**config.mk**
```make
export PLATFORM = ihp-sg13g2
export DESIGN_NAME = icache_controller_flat
export DESIGN_NICKNAME = d
export VERILOG_FILES = /design/src/rtl/icache_controller_pkg.sv /design/src/rtl/icache_controller_if.sv /design/src/rtl/icache_controller_line_array.sv /design/src/rtl/icache_controller.sv /design/src/flat_wrapper.sv
export SDC_FILE = /design/constraint.sdc
export NUM_CORES = 1
export LEC_CHECK = 0
export ABC_AREA = 1
export BUFFER_PORTS_ARGS = -buffer_cell sg13g2_buf_4
export CORE_ASPECT_RATIO = 0.75
export CORE_MARGIN = 25
export CORE_UTILIZATION = 25
export CTS_BUF_LIST = sg13g2_buf_8
export DETAILED_ROUTE_END_ITERATION = 7
export PLACE_DENSITY = 0.52
export SYNTH_ARGS = -nofsm -noshare
export SYNTH_HDL_FRONTEND = slang
export SYNTH_SLANG_ARGS = --single-unit
```
**constraint.sdc**
```tcl
create_clock -name CLK -period 3.85 [get_ports CLK]
set_input_delay 0.5775 -clock CLK [delete_from_list [all_inputs] [get_ports CLK]]
set_output_delay 0.5775 -clock CLK [all_outputs]
set_load 0.1 [all_outputs]
```
**src/rtl/icache_controller_pkg.sv**
```systemverilog
// Shared constants, FSM state encoding and the block word-select helper for the instruction cache.
package icache_controller_pkg;

    localparam int unsigned ADDR_W       = 32;
    localparam int unsigned WORD_W       = 32;
    localparam int unsigned BLOCK_W      = 128;
    localparam int unsigned OFFSET_LSB   = 2;
    localparam int unsigned OFFSET_W     = 2;
    localparam int unsigned INDEX_LSB    = 4;
    localparam int unsigned BLOCK_ADDR_W = ADDR_W - INDEX_LSB;

    typedef enum logic {
        S_IDLE     = 1'b0,
        S_MEM_READ = 1'b1
    } state_e;

    // Word 0 sits in the low 32 bits of a block.
    function automatic logic [WORD_W-1:0] word_sel(input logic [BLOCK_W-1:0] blk,
                                                   input logic [OFFSET_W-1:0] off);
        logic [WORD_W-1:0] w;
        case (off)
            2'd0:    w = blk[31:0];
            2'd1:    w = blk[63:32];
            2'd2:    w = blk[95:64];
            default: w = blk[127:96];
        endcase
        return w;
    endfunction

endpackage

```
**src/rtl/icache_controller_if.sv**
```systemverilog
// Fetch-side and memory-side bus bundles of the instruction cache.
interface icache_fetch_if;
    import icache_controller_pkg::*;

    logic [ADDR_W-1:0] ADDRESS;
    logic [WORD_W-1:0] INSTRUCTION;
    logic              BUSYWAIT;

    modport master (output ADDRESS, input INSTRUCTION, input BUSYWAIT);
    modport slave  (input ADDRESS, output INSTRUCTION, output BUSYWAIT);
endinterface

interface icache_mem_if;
    import icache_controller_pkg::*;

    logic                    MEM_READ;
    logic [BLOCK_ADDR_W-1:0] MEM_ADDRESS;
    logic [BLOCK_W-1:0]      MEM_READDATA;
    logic                    MEM_BUSYWAIT;

    modport master (output MEM_READ, output MEM_ADDRESS, input MEM_READDATA, input MEM_BUSYWAIT);
    modport slave  (input MEM_READ, input MEM_ADDRESS, output MEM_READDATA, output MEM_BUSYWAIT);
endinterface

```
**src/rtl/icache_controller_line_array.sv**
```systemverilog
// Valid/tag/data storage for the direct-mapped cache: combinational read, one write port, async valid clear.
module icache_line_array
    import icache_controller_pkg::*;
#(
    parameter int unsigned INDEX_BITS = 3,
    parameter int unsigned TAG_BITS   = 25
) (
    input  logic                  clk,
    input  logic                  rst_n,
    input  logic [INDEX_BITS-1:0] rd_index,
    output logic                  rd_valid,
    output logic [TAG_BITS-1:0]   rd_tag,
    output logic [BLOCK_W-1:0]    rd_data,
    input  logic                  wr_en,
    input  logic [INDEX_BITS-1:0] wr_index,
    input  logic [TAG_BITS-1:0]   wr_tag,
    input  logic [BLOCK_W-1:0]    wr_data
);

    localparam int unsigned LINES = 1 << INDEX_BITS;

    logic [LINES-1:0]    valid_q;
    logic [TAG_BITS-1:0] tag_q  [LINES];
    logic [BLOCK_W-1:0]  data_q [LINES];

    // Only valid bits need reset; tag/data are qualified by them.
    always_ff @(posedge clk or negedge rst_n) begin
        if (!rst_n) begin
            valid_q <= '0;
        end else if (wr_en) begin
            valid_q[wr_index] <= 1'b1;
        end
    end

    always_ff @(posedge clk) begin
        if (wr_en) begin
            tag_q[wr_index]  <= wr_tag;
            data_q[wr_index] <= wr_data;
        end
    end

    assign rd_valid = valid_q[rd_index];
    assign rd_tag   = tag_q[rd_index];
    assign rd_data  = data_q[rd_index];

endmodule

```
**src/rtl/icache_controller.sv**
```systemverilog
// Direct-mapped instruction cache: zero-latency hits, stalls fetch and refills a 4-word block on a miss.
module icache_controller
    import icache_controller_pkg::*;
#(
    parameter int unsigned INDEX_BITS = 3
) (
    input  logic           CLK,
    input  logic           RESET,
    icache_fetch_if.slave  fetch,
    icache_mem_if.master   mem
);

    localparam int unsigned TAG_BITS = ADDR_W - INDEX_LSB - INDEX_BITS;

    state_e                  state_q;
    state_e                  state_d;
    logic [BLOCK_ADDR_W-1:0] miss_addr_q;

    logic                    rd_valid;
    logic [TAG_BITS-1:0]     rd_tag;
    logic [BLOCK_W-1:0]      rd_data;
    logic [INDEX_BITS-1:0]   rd_index;
    logic [TAG_BITS-1:0]     req_tag;
    logic                    hit;

    logic                    busywait_c;
    logic                    mem_read_c;
    logic                    miss_load_c;
    logic                    fill_c;
    logic                    unused_addr_bits;

    assign rd_index = fetch.ADDRESS[INDEX_LSB +: INDEX_BITS];
    assign req_tag  = fetch.ADDRESS[ADDR_W-1 -: TAG_BITS];
    assign hit      = rd_valid && (rd_tag == req_tag);

    assign unused_addr_bits = ^fetch.ADDRESS[OFFSET_LSB-1:0];

    icache_line_array #(
        .INDEX_BITS (INDEX_BITS),
        .TAG_BITS   (TAG_BITS)
    ) u_lines (
        .clk      (CLK),
        .rst_n    (RESET),
        .rd_index (rd_index),
        .rd_valid (rd_valid),
        .rd_tag   (rd_tag),
        .rd_data  (rd_data),
        .wr_en    (fill_c),
        .wr_index (miss_addr_q[INDEX_BITS-1:0]),
        .wr_tag   (miss_addr_q[BLOCK_ADDR_W-1 -: TAG_BITS]),
        .wr_data  (mem.MEM_READDATA)
    );

    always_ff @(posedge CLK or negedge RESET) begin
        if (!RESET) begin
            state_q <= S_IDLE;
        end else begin
            state_q <= state_d;
        end
    end

    // Block address of the line being refilled; frozen for the whole fill.
    always_ff @(posedge CLK or negedge RESET) begin
        if (!RESET) begin
            miss_addr_q <= '0;
        end else if (miss_load_c) begin
            miss_addr_q <= fetch.ADDRESS[ADDR_W-1:INDEX_LSB];
        end
    end

    always_comb begin
        state_d     = state_q;
        busywait_c  = 1'b0;
        mem_read_c  = 1'b0;
        miss_load_c = 1'b0;
        fill_c      = 1'b0;
        case (state_q)
            S_IDLE: begin
                if (!hit) begin
                    busywait_c  = 1'b1;
                    miss_load_c = 1'b1;
                    state_d     = S_MEM_READ;
                end
            end
            S_MEM_READ: begin
                busywait_c = 1'b1;
                mem_read_c = 1'b1;
                if (!mem.MEM_BUSYWAIT) begin
                    fill_c  = 1'b1;
                    state_d = S_IDLE;
                end
            end
            default: state_d = S_IDLE;
        endcase
        // Cold cache in reset would otherwise report a miss.
        if (!RESET) begin
            busywait_c = 1'b0;
        end
    end

    assign fetch.BUSYWAIT    = busywait_c;
    assign fetch.INSTRUCTION = (RESET && rd_valid) ? word_sel(rd_data, fetch.ADDRESS[OFFSET_LSB +: OFFSET_W])
                                                   : '0;
    assign mem.MEM_READ      = mem_read_c;
    assign mem.MEM_ADDRESS   = miss_addr_q;

endmodule

```
**src/flat_wrapper.sv**
```systemverilog
// flat-port wrapper written by rule: the top's interface ports become plain ports
module icache_controller_flat import icache_controller_pkg::*;
#(
    parameter int unsigned INDEX_BITS = 3
)
  (CLK, RESET, fetch_ADDRESS, fetch_INSTRUCTION, fetch_BUSYWAIT, mem_MEM_READ, mem_MEM_ADDRESS, mem_MEM_READDATA, mem_MEM_BUSYWAIT);
  icache_fetch_if fetch_i ();
  icache_mem_if mem_i ();
  input  logic CLK;
  input  logic RESET;
  input wire logic [$bits(fetch_i.ADDRESS)-1:0] fetch_ADDRESS;
  output wire logic [$bits(fetch_i.INSTRUCTION)-1:0] fetch_INSTRUCTION;
  output wire logic [$bits(fetch_i.BUSYWAIT)-1:0] fetch_BUSYWAIT;
  output wire logic [$bits(mem_i.MEM_READ)-1:0] mem_MEM_READ;
  output wire logic [$bits(mem_i.MEM_ADDRESS)-1:0] mem_MEM_ADDRESS;
  input wire logic [$bits(mem_i.MEM_READDATA)-1:0] mem_MEM_READDATA;
  input wire logic [$bits(mem_i.MEM_BUSYWAIT)-1:0] mem_MEM_BUSYWAIT;
  assign fetch_i.ADDRESS = fetch_ADDRESS;
  assign fetch_INSTRUCTION = fetch_i.INSTRUCTION;
  assign fetch_BUSYWAIT = fetch_i.BUSYWAIT;
  assign mem_MEM_READ = mem_i.MEM_READ;
  assign mem_MEM_ADDRESS = mem_i.MEM_ADDRESS;
  assign mem_i.MEM_READDATA = mem_MEM_READDATA;
  assign mem_i.MEM_BUSYWAIT = mem_MEM_BUSYWAIT;
  icache_controller #(.INDEX_BITS(INDEX_BITS)) u_core (.CLK(CLK), .RESET(RESET), .fetch(fetch_i), .mem(mem_i));
endmodule
```
==> results of run 1 <==
## power breakdown
group          switching [mW]  internal, mW
Combinational            3.73          3.05
Clock                    3.54          4.02
Sequential               1.57          24.8
## kinds of logic after synthesis
family | Yosys count | share of synthesized area (%)
and+or+nand+nor | 2951 | 22.00
AOI/OAI and AO/OA | 1815 | 14.78
DFF | 1261 | 55.32
buffers and inverters | 1064 | 7.742
muxes | 6 | 0.09748
xor gates and xnor gates | 5 | 0.06499
other | 1 | 0.006499
## per-layer routing
layer	share of wire, %	GRT usage (%)	vias up
Metal1	-	-	27170
Metal2	49	14.91	23430
Metal3	49	12.41	654
Metal4	1.9	0.07453	6
Metal5	0.013	0	-
## cell type report
| class | count | area [um^2] |
|---|---|---|
| clock buffer | 209 | 4930 |
| clock inverter | 4 | 38.10 |
| fill | 30010 | 312800 |
| inverter | 497 | 2745 |
| multi-input combinational | 4777 | 41250 |
| tie | 1224 | 8883 |
| sequential | 1261 | 61770 |
| antenna | 1 | 5.443 |
| timing repair buffer | 1156 | 10510 |
## metrics by stage
| stage | util [%] | instances | instance area [um^2] | total power, mW | hold slack (ns) |
|---|---|---|---|---|---|
| after floorplan | - | 8326 | 120600 | 31.21 | 0.2646 |
| after global placement | 28.26 | 8915 | 125200 | 33.07 | 0.2750 |
| after detailed placement | 28.26 | 8915 | 125200 | 33.31 | 0.2784 |
| after CTS | 29.38 | 9128 | 130100 | 40.88 | 0.07115 |
| after global routing | 29.38 | 9128 | 130100 | 42.64 | 0.04959 |
| final | 29.38 | 9129 | 130100 | 40.75 | 0.2355 |
## worst paths after layout
path | cells after the start | endpoint | slack, ns | startpoint
max | 13 | fetch_INSTRUCTION[15] | 0.52 | fetch_ADDRESS[6]
max in group asynchronous | 4 | u_core.u_lines.valid_q[3] | 2.66 | RESET
min | 3 | u_core.u_lines.data_q[3][81] | 0.24 | mem_MEM_READDATA[81]
max reg2reg | 7 | u_core.u_lines.data_q[2][110] | 1.64 | u_core.state_q
min in group asynchronous | 1 | u_core.mem.MEM_ADDRESS[21] | 0.31 | RESET
min reg2reg | 2 | u_core.u_lines.data_q[0][75] | 0.28 | u_core.u_lines.data_q[0][75]
## registers in the layout, indices dropped and copies added (netlist names)
register and cells:
u_core.mem.MEM_ADDRESS 28, u_core.state_q 1, u_core.u_lines.data_q 1024, u_core.u_lines.tag_q 200
u_core.u_lines.valid_q 8
## cell usage in the layout, fill, tap and decap left out, types with 65 or more instances in the layout
master,count
a21oi_1,451
buf_1,835
buf_2,65
buf_4,242
buf_8,222
dfrbpq_1,1261
inv_1,495
nand2_1,1231
nand2_2,82
nand2b_1,571
nand3_1,724
nor2_1,221
o21ai_1,1347
tiehi,1224
## worst reg2reg max path, stage by stage (launching register included)
cell and delay (ns):
dfrbpq_1 0.20, inv_1 0.08, nor3_1 0.23, nand2_1 0.64, buf_1 0.34, buf_1 0.25, buf_1 0.20, o21ai_1 0.13
==> summary.md, run 1 <==
| Metric | Value |
|---|---|
| Status | `finished, violations left` |
| Failing checks | `max-fanout violations` |
| Total global routing overflow | `0` |
| DR vias | `51260` |
| Antenna violations before repair | `9` |
| Routed wl Metal3 | `138100 um` |
| Die W | `821.8 um` |
| CTS tree | `done` |
| IO buf count | `222` |
| # setup viols final | `0` |
| Most instantiated library cell after synthesis | `o21ai_1` |
| Fraction of layout cells with a size suffix above 1 | `~7.3%` |
| Post-synth cell types | `29` |
| Dpl ws | `roughly 0.48 ns` |
| Fmax | `300.5 MHz` |
| P_leak | `20040 nW` |
| Crit path setup slack, layout | `0.5225 ns` |
| Crit path max fanout | `8` |
| Initial Utilization | `between 20% and 30%` |
| CTS Buf Count | `208` |
| Synth top area cells | `dfrbpq_1 (55%), o21ai_1 (11%), nand2_1 (8.0%)` |
| Root buffer cell | `buf_8` |
| All-Layer GR Usage | `6.806%` |
| CORE AREA | `442900 um^2` |
| Setup TNS | `0 ns` |
| Synthesis Warnings | `1` |
| Buf/Inv on CP | `7` |
| Sequential area share after synthesis | `55.32%` |
| # resized after CTS | `0` |
| CP Launch Type | `input port` |
| Crit path DAT | `2.75 ns` |
| Tapcells | `0` |
| Area Overhead vs Synth | `16.53%` |
| Synth top area share | `roughly 55%` |
| DR pass1 iterations | `5` |
| Antenna Nets Post-Route | `0` |
| Top delay family on crit path | `buffers and inverters` |
| PwrDens | `313.1 nW/um^2` |
| CTS Sinks | `1261` |
| Nets | `9288` |
| Post-Route WL | `roughly 280000 um` |
| Avg Inst Size Synth | `roughly 16 um^2` |
| Reg clk slew, reported paths | `~0.030 ns` |
| Die H | `628.8 um` |
| Gp weighted congestion | `0.4595` |
| Routed len/inst | `30.74 um` |
| RSZ-0062 raised after global routing | `false` |
| Drt via density | `5.615` |
| Std cell rows | `152` |
| HP Class | `in -> reg` |
| Tcrit/Tclk final | `86.43%` |
| Post-route DRC | `0` |
| Max Cap Viol | `0` |
| Synth area leader | `dfrbpq_1` |
| Post-Synthesis Cells | `7103` |
| Crit path largest cell delay | `around 0.44 ns` |
| Worst slew margin relative to its limit | `65.67%` |
| Die ar. | `between 500000 and 600000 um^2` |
| Synth cell count leaders | `o21ai_1 (1347), dfrbpq_1 (1261), nand2_1 (1231)` |
| Slew Viols, Final | `0` |
| First-pass GRT wire length | `around 410000 um` |
| CP required | `around 3.3 ns` |
| Crit-path slowest cell | `o21ai_1` |
| Hold buffers post-CTS | `0` |
| Yosys reg bits | `1261` |
| Main synth FF type | `dfrbpq_1` |
| Crit path capture type | `output port` |
| Pin count of the biggest net entering global routing | `17` |
| Vias in the first global route | `52890` |
| CTS H-Tree Depth | `5` |
| Post-CTS setup buffers | `0` |
| Final hold violation count | `0` |
| Post-synthesis cell area | `111700 um^2` |
| Skew-Pair Late Insertion Delay | `0.51 ns` |
| Clock Path Buffers | `4` |
| Max-fanout violation count | `1` |
| Final Critical Period | `3.327 ns` |
| Worst VDD drop | `around 9.6 mV` |
| WS Path Type | `in -> out` |
| Detail Placement HPWL | `223400 um` |
| IO Count | `225` |
| Initial DRC count | `between 2000 and 3000` |
| Metal4 wire length | `5433 um` |
| Metal2 wire length | `137100 um` |
| Most frequent CP cell | `buf_4` |
| Critical path, cell by cell | `buf_4 -> buf_4 -> buf_2 -> buf_2 -> buf_1 -> nand2b_1 -> nand3_1 -> o21ai_1 -> o21ai_1 -> nand4_1 -> buf_1 -> nor2b_1 -> buf_4` |
| Tightest Pin Transition | `about 0.86 ns` |
| Final clock skew | `0.02200 ns` |
(Power assumes the default switching activity.)
==> inputs of run 2 (changes only) <==
--- a/config.mk
+++ b/config.mk
@@ -12,7 +12,7 @@
 export CORE_UTILIZATION = 25
 export CTS_BUF_LIST = sg13g2_buf_8
 export DETAILED_ROUTE_END_ITERATION = 7
-export PLACE_DENSITY = 0.52
+export PLACE_DENSITY = 0.53
 export SYNTH_ARGS = -nofsm -noshare
 export SYNTH_HDL_FRONTEND = slang
 export SYNTH_SLANG_ARGS = --single-unit
==> constraint.sdc (replaced) <==
create_clock -name CLK -period 2.85 [get_ports CLK]
set_input_delay 0.4275 -clock CLK [delete_from_list [all_inputs] [get_ports CLK]]
set_output_delay 0.4275 -clock CLK [all_outputs]
set_load 0.1 [all_outputs]
==> run 2 against run 1 <==
  * The flow still finishes with violations (max-fanout violations)
  * Clock skew decreased by 0.0084 ns
  * Largest cell class unchanged
  * Die area unchanged
  * Critical path depth up 3
  * Critical endpoint unchanged
  * First-iteration DRC count fell by 4.6%
  * Core utilization rose by 0.94 points
  * Global-route usage barely moved
  * Setup slack got worse by 0.37 ns
  * Clock-buffer cell count up 2
  * Power up 36%
==> summary.md, run 2 (same netlist as run 1, synthesis figures left out) <==
| Metric | Value |
|---|---|
| Die W | `821.8 um (unchanged)` |
| CTS Buf Count | `208 (unchanged)` |
| PwrDens | `412.8 nW/um^2 (+32%)` |
| Failing checks | `max-fanout violations` |
| CP Launch Point | `fetch_ADDRESS[6]` |
| Total global routing overflow | `0 (unchanged)` |
| Detail Placement HPWL | `225100 um (+0.76%)` |
| Clock share of power | `18.5% (about the same)` |
| Tightest Pin Transition | `0.5107 ns (-0.3502 ns)` |
| Routed wl Metal3 | `134800 um (-2.4%)` |
| WS Path Type | `in -> out` |
| Fmax | `371.2 MHz` |
| HP Class | `in -> reg` |
| Clock Path Buffers | `4 (unchanged)` |
| Die H | `628.8 um (unchanged)` |
| DR pass1 iterations | `8 (+3)` |
| Crit path max fanout | `8 (unchanged)` |
| Share of power burned in registers | `64.3% (-0.5 points)` |
| Reg2Reg Launch Point | `u_core.state_q` |
| Final hold violation count | `0 (unchanged)` |
| Top delay family on crit path | `buffers and inverters` |
| Filler instances | `29650 (-1.2%)` |
| Die ar. | `516700 um^2 (unchanged)` |
| Post-Route WL | `282300 um (+0.60%)` |
| Crit path DAT | `2.27 ns (-0.48 ns)` |
| CORE AREA | `442900 um^2 (unchanged)` |
| Crit path capture type | `output port` |
| Max-fanout violation count | `1 (unchanged)` |
| Highest metal used | `Metal5` |
| Worst R2R End | `u_core.u_lines.data_q[5][79]` |
| Final Critical Period | `2.694 ns` |
| RSZ-0062 raised after global routing | `false` |
| Area Overhead vs Synth | `20.27%` |
| Hold path start | `mem_MEM_READDATA[118]` |
| Pin count of the biggest net entering global routing | `17 (unchanged)` |
| Initial Utilization | `25.21% (unchanged)` |
| P_int | `43.35 mW (+36%)` |
| CTS tree | `done` |
| Reg2reg path depth | `10 (+3)` |
| Crit-path slowest cell | `nand3_1` |
| Antenna violations before repair | `6 (-3)` |
| Std cell rows | `152 (unchanged)` |
| Most common cell after layout, fill and taps aside | `o21ai_1` |
| IO Count | `225 (unchanged)` |
| # setup viols final | `0 (unchanged)` |
| Worst reg2reg setup slack | `1.01 ns (-0.63 ns)` |
| Combinational power share | `17.1% (+0.5 points)` |
| Root buffer cell | `buf_8` |
| Drt via density | `5.638 (+0.40%)` |
| DR vias | `52750 (+2.9%)` |
| CP Launch Type | `input port` |
| Skew-Pair Late Insertion Delay | `0.51 ns (about the same)` |
| Metal2 wire length | `141900 um (+3.5%)` |
| Fraction of layout cells with a size suffix above 1 | `9.000% (+1.7 points)` |
| Worst Hold Path EP | `u_core.u_lines.data_q[3][118]` |
| Slew Viols, Final | `0 (unchanged)` |
| Sw Pwr | `12.06 mW (+36%)` |
| All-Layer GR Usage | `6.825% (+0.019 points)` |
| CP required | `2.42 ns (-0.85 ns)` |
| Max reg flops | `1024 (unchanged)` |
| Status | `finished, violations left` |
| Max Cap Viol | `0 (unchanged)` |
| Nets | `9514 (+2.4%)` |
| Metal4 wire length | `5595 um (+3.0%)` |
| Worst hold stages | `3 (unchanged)` |
| Switching Share | `21.76% (+0.044 points)` |
| First-pass GRT wire length | `410700 um (+0.98%)` |
| Final core occ | `30.32% (+0.94 points)` |
| IO buf count | `222 (unchanged)` |
| Routed len/inst | `30.17 um (-1.8%)` |
| CTS Sinks | `1261 (unchanged)` |
| P_leak | `19890 nW (-0.73%)` |
| Post-route DRC | `0 (unchanged)` |
| Most frequent cells in the layout | `o21ai_1 (1347), dfrbpq_1 (1261), nand2_1 (1231)` |
| Antenna Nets Post-Route | `0 (unchanged)` |
| Largest reg by FF count | `u_core.u_lines.data_q` |
| Tcrit/Tclk final | `a little over nine tenths` |
| Final clock skew | `0.01357 ns (-0.008435 ns)` |
| Gp weighted congestion | `0.4589 (-0.13%)` |
| Critical path, cell by cell | `buf_8 -> inv_16 -> buf_8 -> buf_4 -> buf_4 -> buf_8 -> buf_1 -> buf_1 -> a21oi_1 -> o21ai_1 -> nand3_1 -> nand3_1 -> nand4_1 -> buf_2 -> nor2b_1 -> buf_4` |
| Reg clk slew, reported paths | `0.03 ns (about the same)` |
| Tot Pwr | `55.44 mW (+36%)` |
| Worst VDD drop | `12.41 mV (+29%)` |
| Initial DRC count | `2490 (-4.6%)` |
| Crit path largest cell delay | `0.22 ns (-0.22 ns)` |
| Tapcells | `0 (unchanged)` |
| Worst slew margin relative to its limit | `79.63% (+14 points)` |
| Vias in the first global route | `54010 (+2.1%)` |
| Buf/Inv on CP | `10 (+3)` |
| CTS H-Tree Depth | `5 (unchanged)` |
[run 2: cell count changes in the layout (fill, tap and decap cells not counted), sizes merged]
| cell | previous run | this run |
|---|---|---|
| dlygate4sd3 | 0 | 133 |
| buf | 1365 | 1460 |
[run 2: power by group through the flow]
stage	registers, mW	logic (mW)	clock network (mW)
after global placement	35.7	9.07	0
final	35.7	9.50	10.3
after floorplan	35.3	6.83	0
after global routing	36.1	10.7	11.1
after detailed placement	35.9	9.30	0
after CTS	35.7	9.46	10.4
[run 2: per-stage QoR]
| stage | setup slack (ns) | std cells | instance area (um^2) | hold slack (ns) | TNS (ns) |
|---|---|---|---|---|---|
| floorplan | 0.3981 | 8326 | 120600 | 0.2646 | 0 |
| global placement | -0.04259 | 9007 | 127100 | 0.2747 | -0.04259 |
| detailed placement | -0.2593 | 9008 | 127100 | 0.2786 | -9.693 |
| CTS | 0.003807 | 9311 | 133500 | 0.0001130 | 0 |
| global route | 0.001406 | 9357 | 134300 | 0.001617 | 0 |
| finish | 0.1563 | 9357 | 134300 | 0.1100 | 0 |
[run 2: layout make-up]
| cell class | instances | area (um^2) | share of cell area, % |
|---|---|---|---|
| inverter | 497 | 2745 | 2.044 |
| antenna | 1 | 5.443 | 0.004053 |
| tie | 1224 | 8883 | 6.614 |
| clock buffer | 211 | 4977 | 3.706 |
| timing repair buffer | 1382 | 14640 | 10.90 |
| multi-input combinational | 4777 | 41260 | 30.72 |
| clock inverter | 4 | 23.59 | 0.01756 |
| sequential | 1261 | 61770 | 45.99 |
[run 2: worst min-delay path: stages]
cell	delay, ns
buf_4	0.06
nand2_1	0.04
o21ai_1	0.04
[run 2: layer usage]
layer   track usage [%]  up-vias
Metal2            15.39    24370
Metal4          0.06982        8
Metal3            12.10      703
Metal1                -    27670
Metal5                0        -
[run 2: worst max-delay path by stage]
stage          cells past startpoint  slack, ns                    endpoint
2_1_floorplan                     17       0.40              fetch_BUSYWAIT
3_3_place_gp                      14      -0.04        fetch_INSTRUCTION[2]
3_5_place_dp                      22      -0.26  u_core.mem.MEM_ADDRESS[25]
4_1_cts                           15      0.004        fetch_INSTRUCTION[6]
5_1_grt                           16      0.001       fetch_INSTRUCTION[11]
6_report                          16       0.16       fetch_INSTRUCTION[15]
[run 2: repair_timing]
| item | in CTS | in global routing |
|---|---|---|
| hold buffers | 88 | 45 |
| gates resized for setup | 5 | 16 |
| setup buffers | 0 | 0 |
| endpoints found under the hold margin | 88 | 45 |
| endpoints found under the setup margin | 32 | 22 |
| pin swaps | 5 | 8 |
==> inputs of run 3 (changes only) <==
--- a/config.mk
+++ b/config.mk
@@ -12,7 +12,7 @@
 export CORE_UTILIZATION = 25
 export CTS_BUF_LIST = sg13g2_buf_8
 export DETAILED_ROUTE_END_ITERATION = 7
-export PLACE_DENSITY = 0.53
+export PLACE_DENSITY = 0.52
 export SYNTH_ARGS = -nofsm -noshare
 export SYNTH_HDL_FRONTEND = slang
 export SYNTH_SLANG_ARGS = --single-unit
==> constraint.sdc (replaced) <==
create_clock -name CLK -period 2.6 [get_ports CLK]
set_input_delay 0.39 -clock CLK [delete_from_list [all_inputs] [get_ports CLK]]
set_output_delay 0.39 -clock CLK [all_outputs]
set_load 0.1 [all_outputs]
==> run 3 against run 2 <==
  * Die area unchanged
  * Critical path type unchanged
  * Clock skew increased by 0.0028 ns
  * The flow still finishes with violations (max-fanout violations)
  * Combinational power increased by 12%
  * Sequential power increased by 9.5%
  * Largest cell class unchanged
==> summary.md, run 3 (same netlist as run 1, synthesis figures left out) <==
| Metric | Value |
|---|---|
| Total global routing overflow | `0 (unchanged)` |
| RSZ-0062 raised after global routing | `true` |
| Fraction of layout cells with a size suffix above 1 | `10.57% (+1.6 points)` |
| Crit path max fanout | `8 (unchanged)` |
| Switching Share | `21.81% (+0.046 points)` |
| Max-fanout violation count | `1 (unchanged)` |
| Most frequent cells in the layout | `o21ai_1 (1347), dfrbpq_1 (1261), nand2_1 (1230)` |
| Crit path capture type | `output port` |
| P_leak | `19790 nW (-0.53%)` |
| # setup viols final | `0 (unchanged)` |
| Routed len/inst | `30.23 um (+0.19%)` |
| Final Critical Period | `about 2.4 ns` |
| Placed Instances | `9103 (+1.1%)` |
| Nets | `9624 (+1.2%)` |
| CTS tree | `done` |
| Area Overhead vs Synth | `22.27%` |
| CTS Sinks | `1261 (unchanged)` |
| Reg clk slew, reported paths | `0.03 ns (about the same)` |
| DR pass1 iterations | `5 (-3)` |
| Die W | `821.8 um (unchanged)` |
| Combinational power share | `17.4% (+0.3 points)` |
| CTS H-Tree Depth | `5 (unchanged)` |
| Worst slew margin relative to its limit | `64.06% (-16 points)` |
| Skew-Pair Late Insertion Delay | `0.50 ns (about the same)` |
| CORE AREA | `442900 um^2 (unchanged)` |
| Crit path setup slack, layout | `0.1648 ns (+0.008445 ns)` |
| Tcrit/Tclk final | `93.66%` |
| Tot Pwr | `60.95 mW (+9.9%)` |
| Max reg flops | `1024 (unchanged)` |
| Drt via density | `5.589 (-0.87%)` |
| Root buffer cell | `buf_8` |
| Clock Path Buffers | `4 (unchanged)` |
| CP Launch Type | `input port` |
| Pin count of the biggest net entering global routing | `17 (unchanged)` |
| CP required | `2.21 ns (-0.21 ns)` |
| P_int | `47.63 mW (+9.9%)` |
| Failing checks | `max-fanout violations` |
| Tapcells | `0 (unchanged)` |
| Metal4 wire length | `5492 um (-1.8%)` |
| IO Count | `225 (unchanged)` |
| Fmax | `410.6 MHz` |
| Tightest Pin Transition | `0.9013 ns (+0.3906 ns)` |
| Highest metal used | `Metal5` |
| PwrDens | `446.3 nW/um^2 (+8.1%)` |
| Std cell rows | `152 (unchanged)` |
| Routed wl Metal3 | `139500 um (+3.5%)` |
| Detail Placement HPWL | `227600 um (+1.1%)` |
| Antenna violations before repair | `5 (-1)` |
| Share of power burned in registers | `64.2% (about the same)` |
| Status | `finished, violations left` |
| WS Path Type | `in -> out` |
| Gp weighted congestion | `0.4666 (+1.7%)` |
| Worst VDD drop | `12.83 mV (+3.4%)` |
| DR vias | `52930 (+0.34%)` |
| Max Cap Viol | `0 (unchanged)` |
| Final clock skew | `0.01633 ns (+0.002764 ns)` |
| Die H | `628.8 um (unchanged)` |
| Slew Viols, Final | `0 (unchanged)` |
| Die ar. | `516700 um^2 (unchanged)` |
| Post-Route WL | `286300 um (+1.4%)` |
| Metal2 wire length | `140700 um (-0.83%)` |
| Initial Utilization | `25.21% (unchanged)` |
| Final hold violation count | `0 (unchanged)` |
| Largest reg by FF count | `u_core.u_lines.data_q` |
| HP Class | `in -> reg` |
| First-pass GRT wire length | `415200 um (+1.1%)` |
| Most common cell after layout, fill and taps aside | `o21ai_1` |
| Sw Pwr | `13.29 mW (+10%)` |
| Post-route DRC | `0 (unchanged)` |
| Clock share of power | `18.4% (about the same)` |
| Crit path DAT | `2.05 ns (-0.22 ns)` |
| Fin cells | `9471 (+1.2%)` |
| Vias in the first global route | `54430 (+0.79%)` |
| IO buf count | `222 (unchanged)` |
| Initial DRC count | `2537 (+1.9%)` |
| CTS Buf Count | `208 (unchanged)` |
| Dpl ws | `-0.09638 ns (+0.1629 ns)` |
| All-Layer GR Usage | `6.916% (+0.090 points)` |
| Antenna Nets Post-Route | `0 (unchanged)` |
run 3: through the flow:
step | TNS [ns] | area (um^2) | hold slack [ns] | utilization, %
2_1_floorplan | 0 | 120600 | 0.2646 | -
3_3_place_gp | -1.761 | 128800 | 0.2742 | 29.07
3_5_place_dp | -1.064 | 128800 | 0.2774 | 29.08
4_1_cts | 0 | 136100 | 0.0004270 | 30.74
5_1_grt | -0.1058 | 136500 | 0.09025 | 30.83
6_report | 0 | 136600 | 0.2491 | 30.83
run 3: timing repair:
item                                   CTS  global route
pin swaps                                9            23
resized for setup                       18            55
setup endpoints to repair               24            32
endpoints found under the hold margin  142             6
hold buffers                           142             6
gates cloned                             0             0
setup buffers                            0             2
run 3: worst paths after layout:
kind,end,from,cells after the start,slack (ns)
min in group asynchronous,u_core.mem.MEM_ADDRESS[23],RESET,2,0.47
max in group asynchronous,u_core.u_lines.valid_q[3],RESET,6,1.13
max reg2reg,u_core.u_lines.tag_q[5][4],u_core.state_q,9,0.31
min,u_core.u_lines.data_q[4][80],mem_MEM_READDATA[80],3,0.25
min reg2reg,u_core.u_lines.valid_q[1],u_core.u_lines.valid_q[1],1,0.28
max,fetch_INSTRUCTION[9],fetch_ADDRESS[6],14,0.16
run 3: power groups by stage:
| stage | Combinational [mW] | Clock (mW) | Sequential [mW] |
|---|---|---|---|
| 2_1_floorplan | 7.48 | 0 | 38.7 |
| 3_3_place_gp | 10.1 | 0 | 39.2 |
| 3_5_place_dp | 10.4 | 0 | 39.4 |
| 4_1_cts | 10.6 | 11.3 | 39.1 |
| 5_1_grt | 12.0 | 12.1 | 39.6 |
| 6_report | 10.6 | 11.2 | 39.1 |
run 3: layout make-up:
type	count	area, um^2
multi-input cells	4777	41300
repair buffers	1492	16820
flip-flops and latches	1261	61770
inverters	497	2780
clock buffers	209	4930
tie cells	1224	8883
clock inverters	9	52.62
diodes	2	10.89
fillers	29590	306400
run 3: worst max-delay path, stage by stage:
cell	delay, ns
buf_8	0.08
inv_16	0.05
buf_2	0.13
buf_4	0.14
buf_8	0.10
buf_2	0.08
buf_2	0.12
o21ai_1	0.14
nand3_1	0.12
nand3_1	0.08
nand4_1	0.22
buf_4	0.15
nor2b_1	0.08
buf_4	0.14
run 3: per-layer routing:
layer	vias to the layer above	GRT usage, %
Metal5	-	0.04510
Metal4	15	0.09649
Metal3	749	12.49
Metal2	24270	15.23
Metal1	27900	-
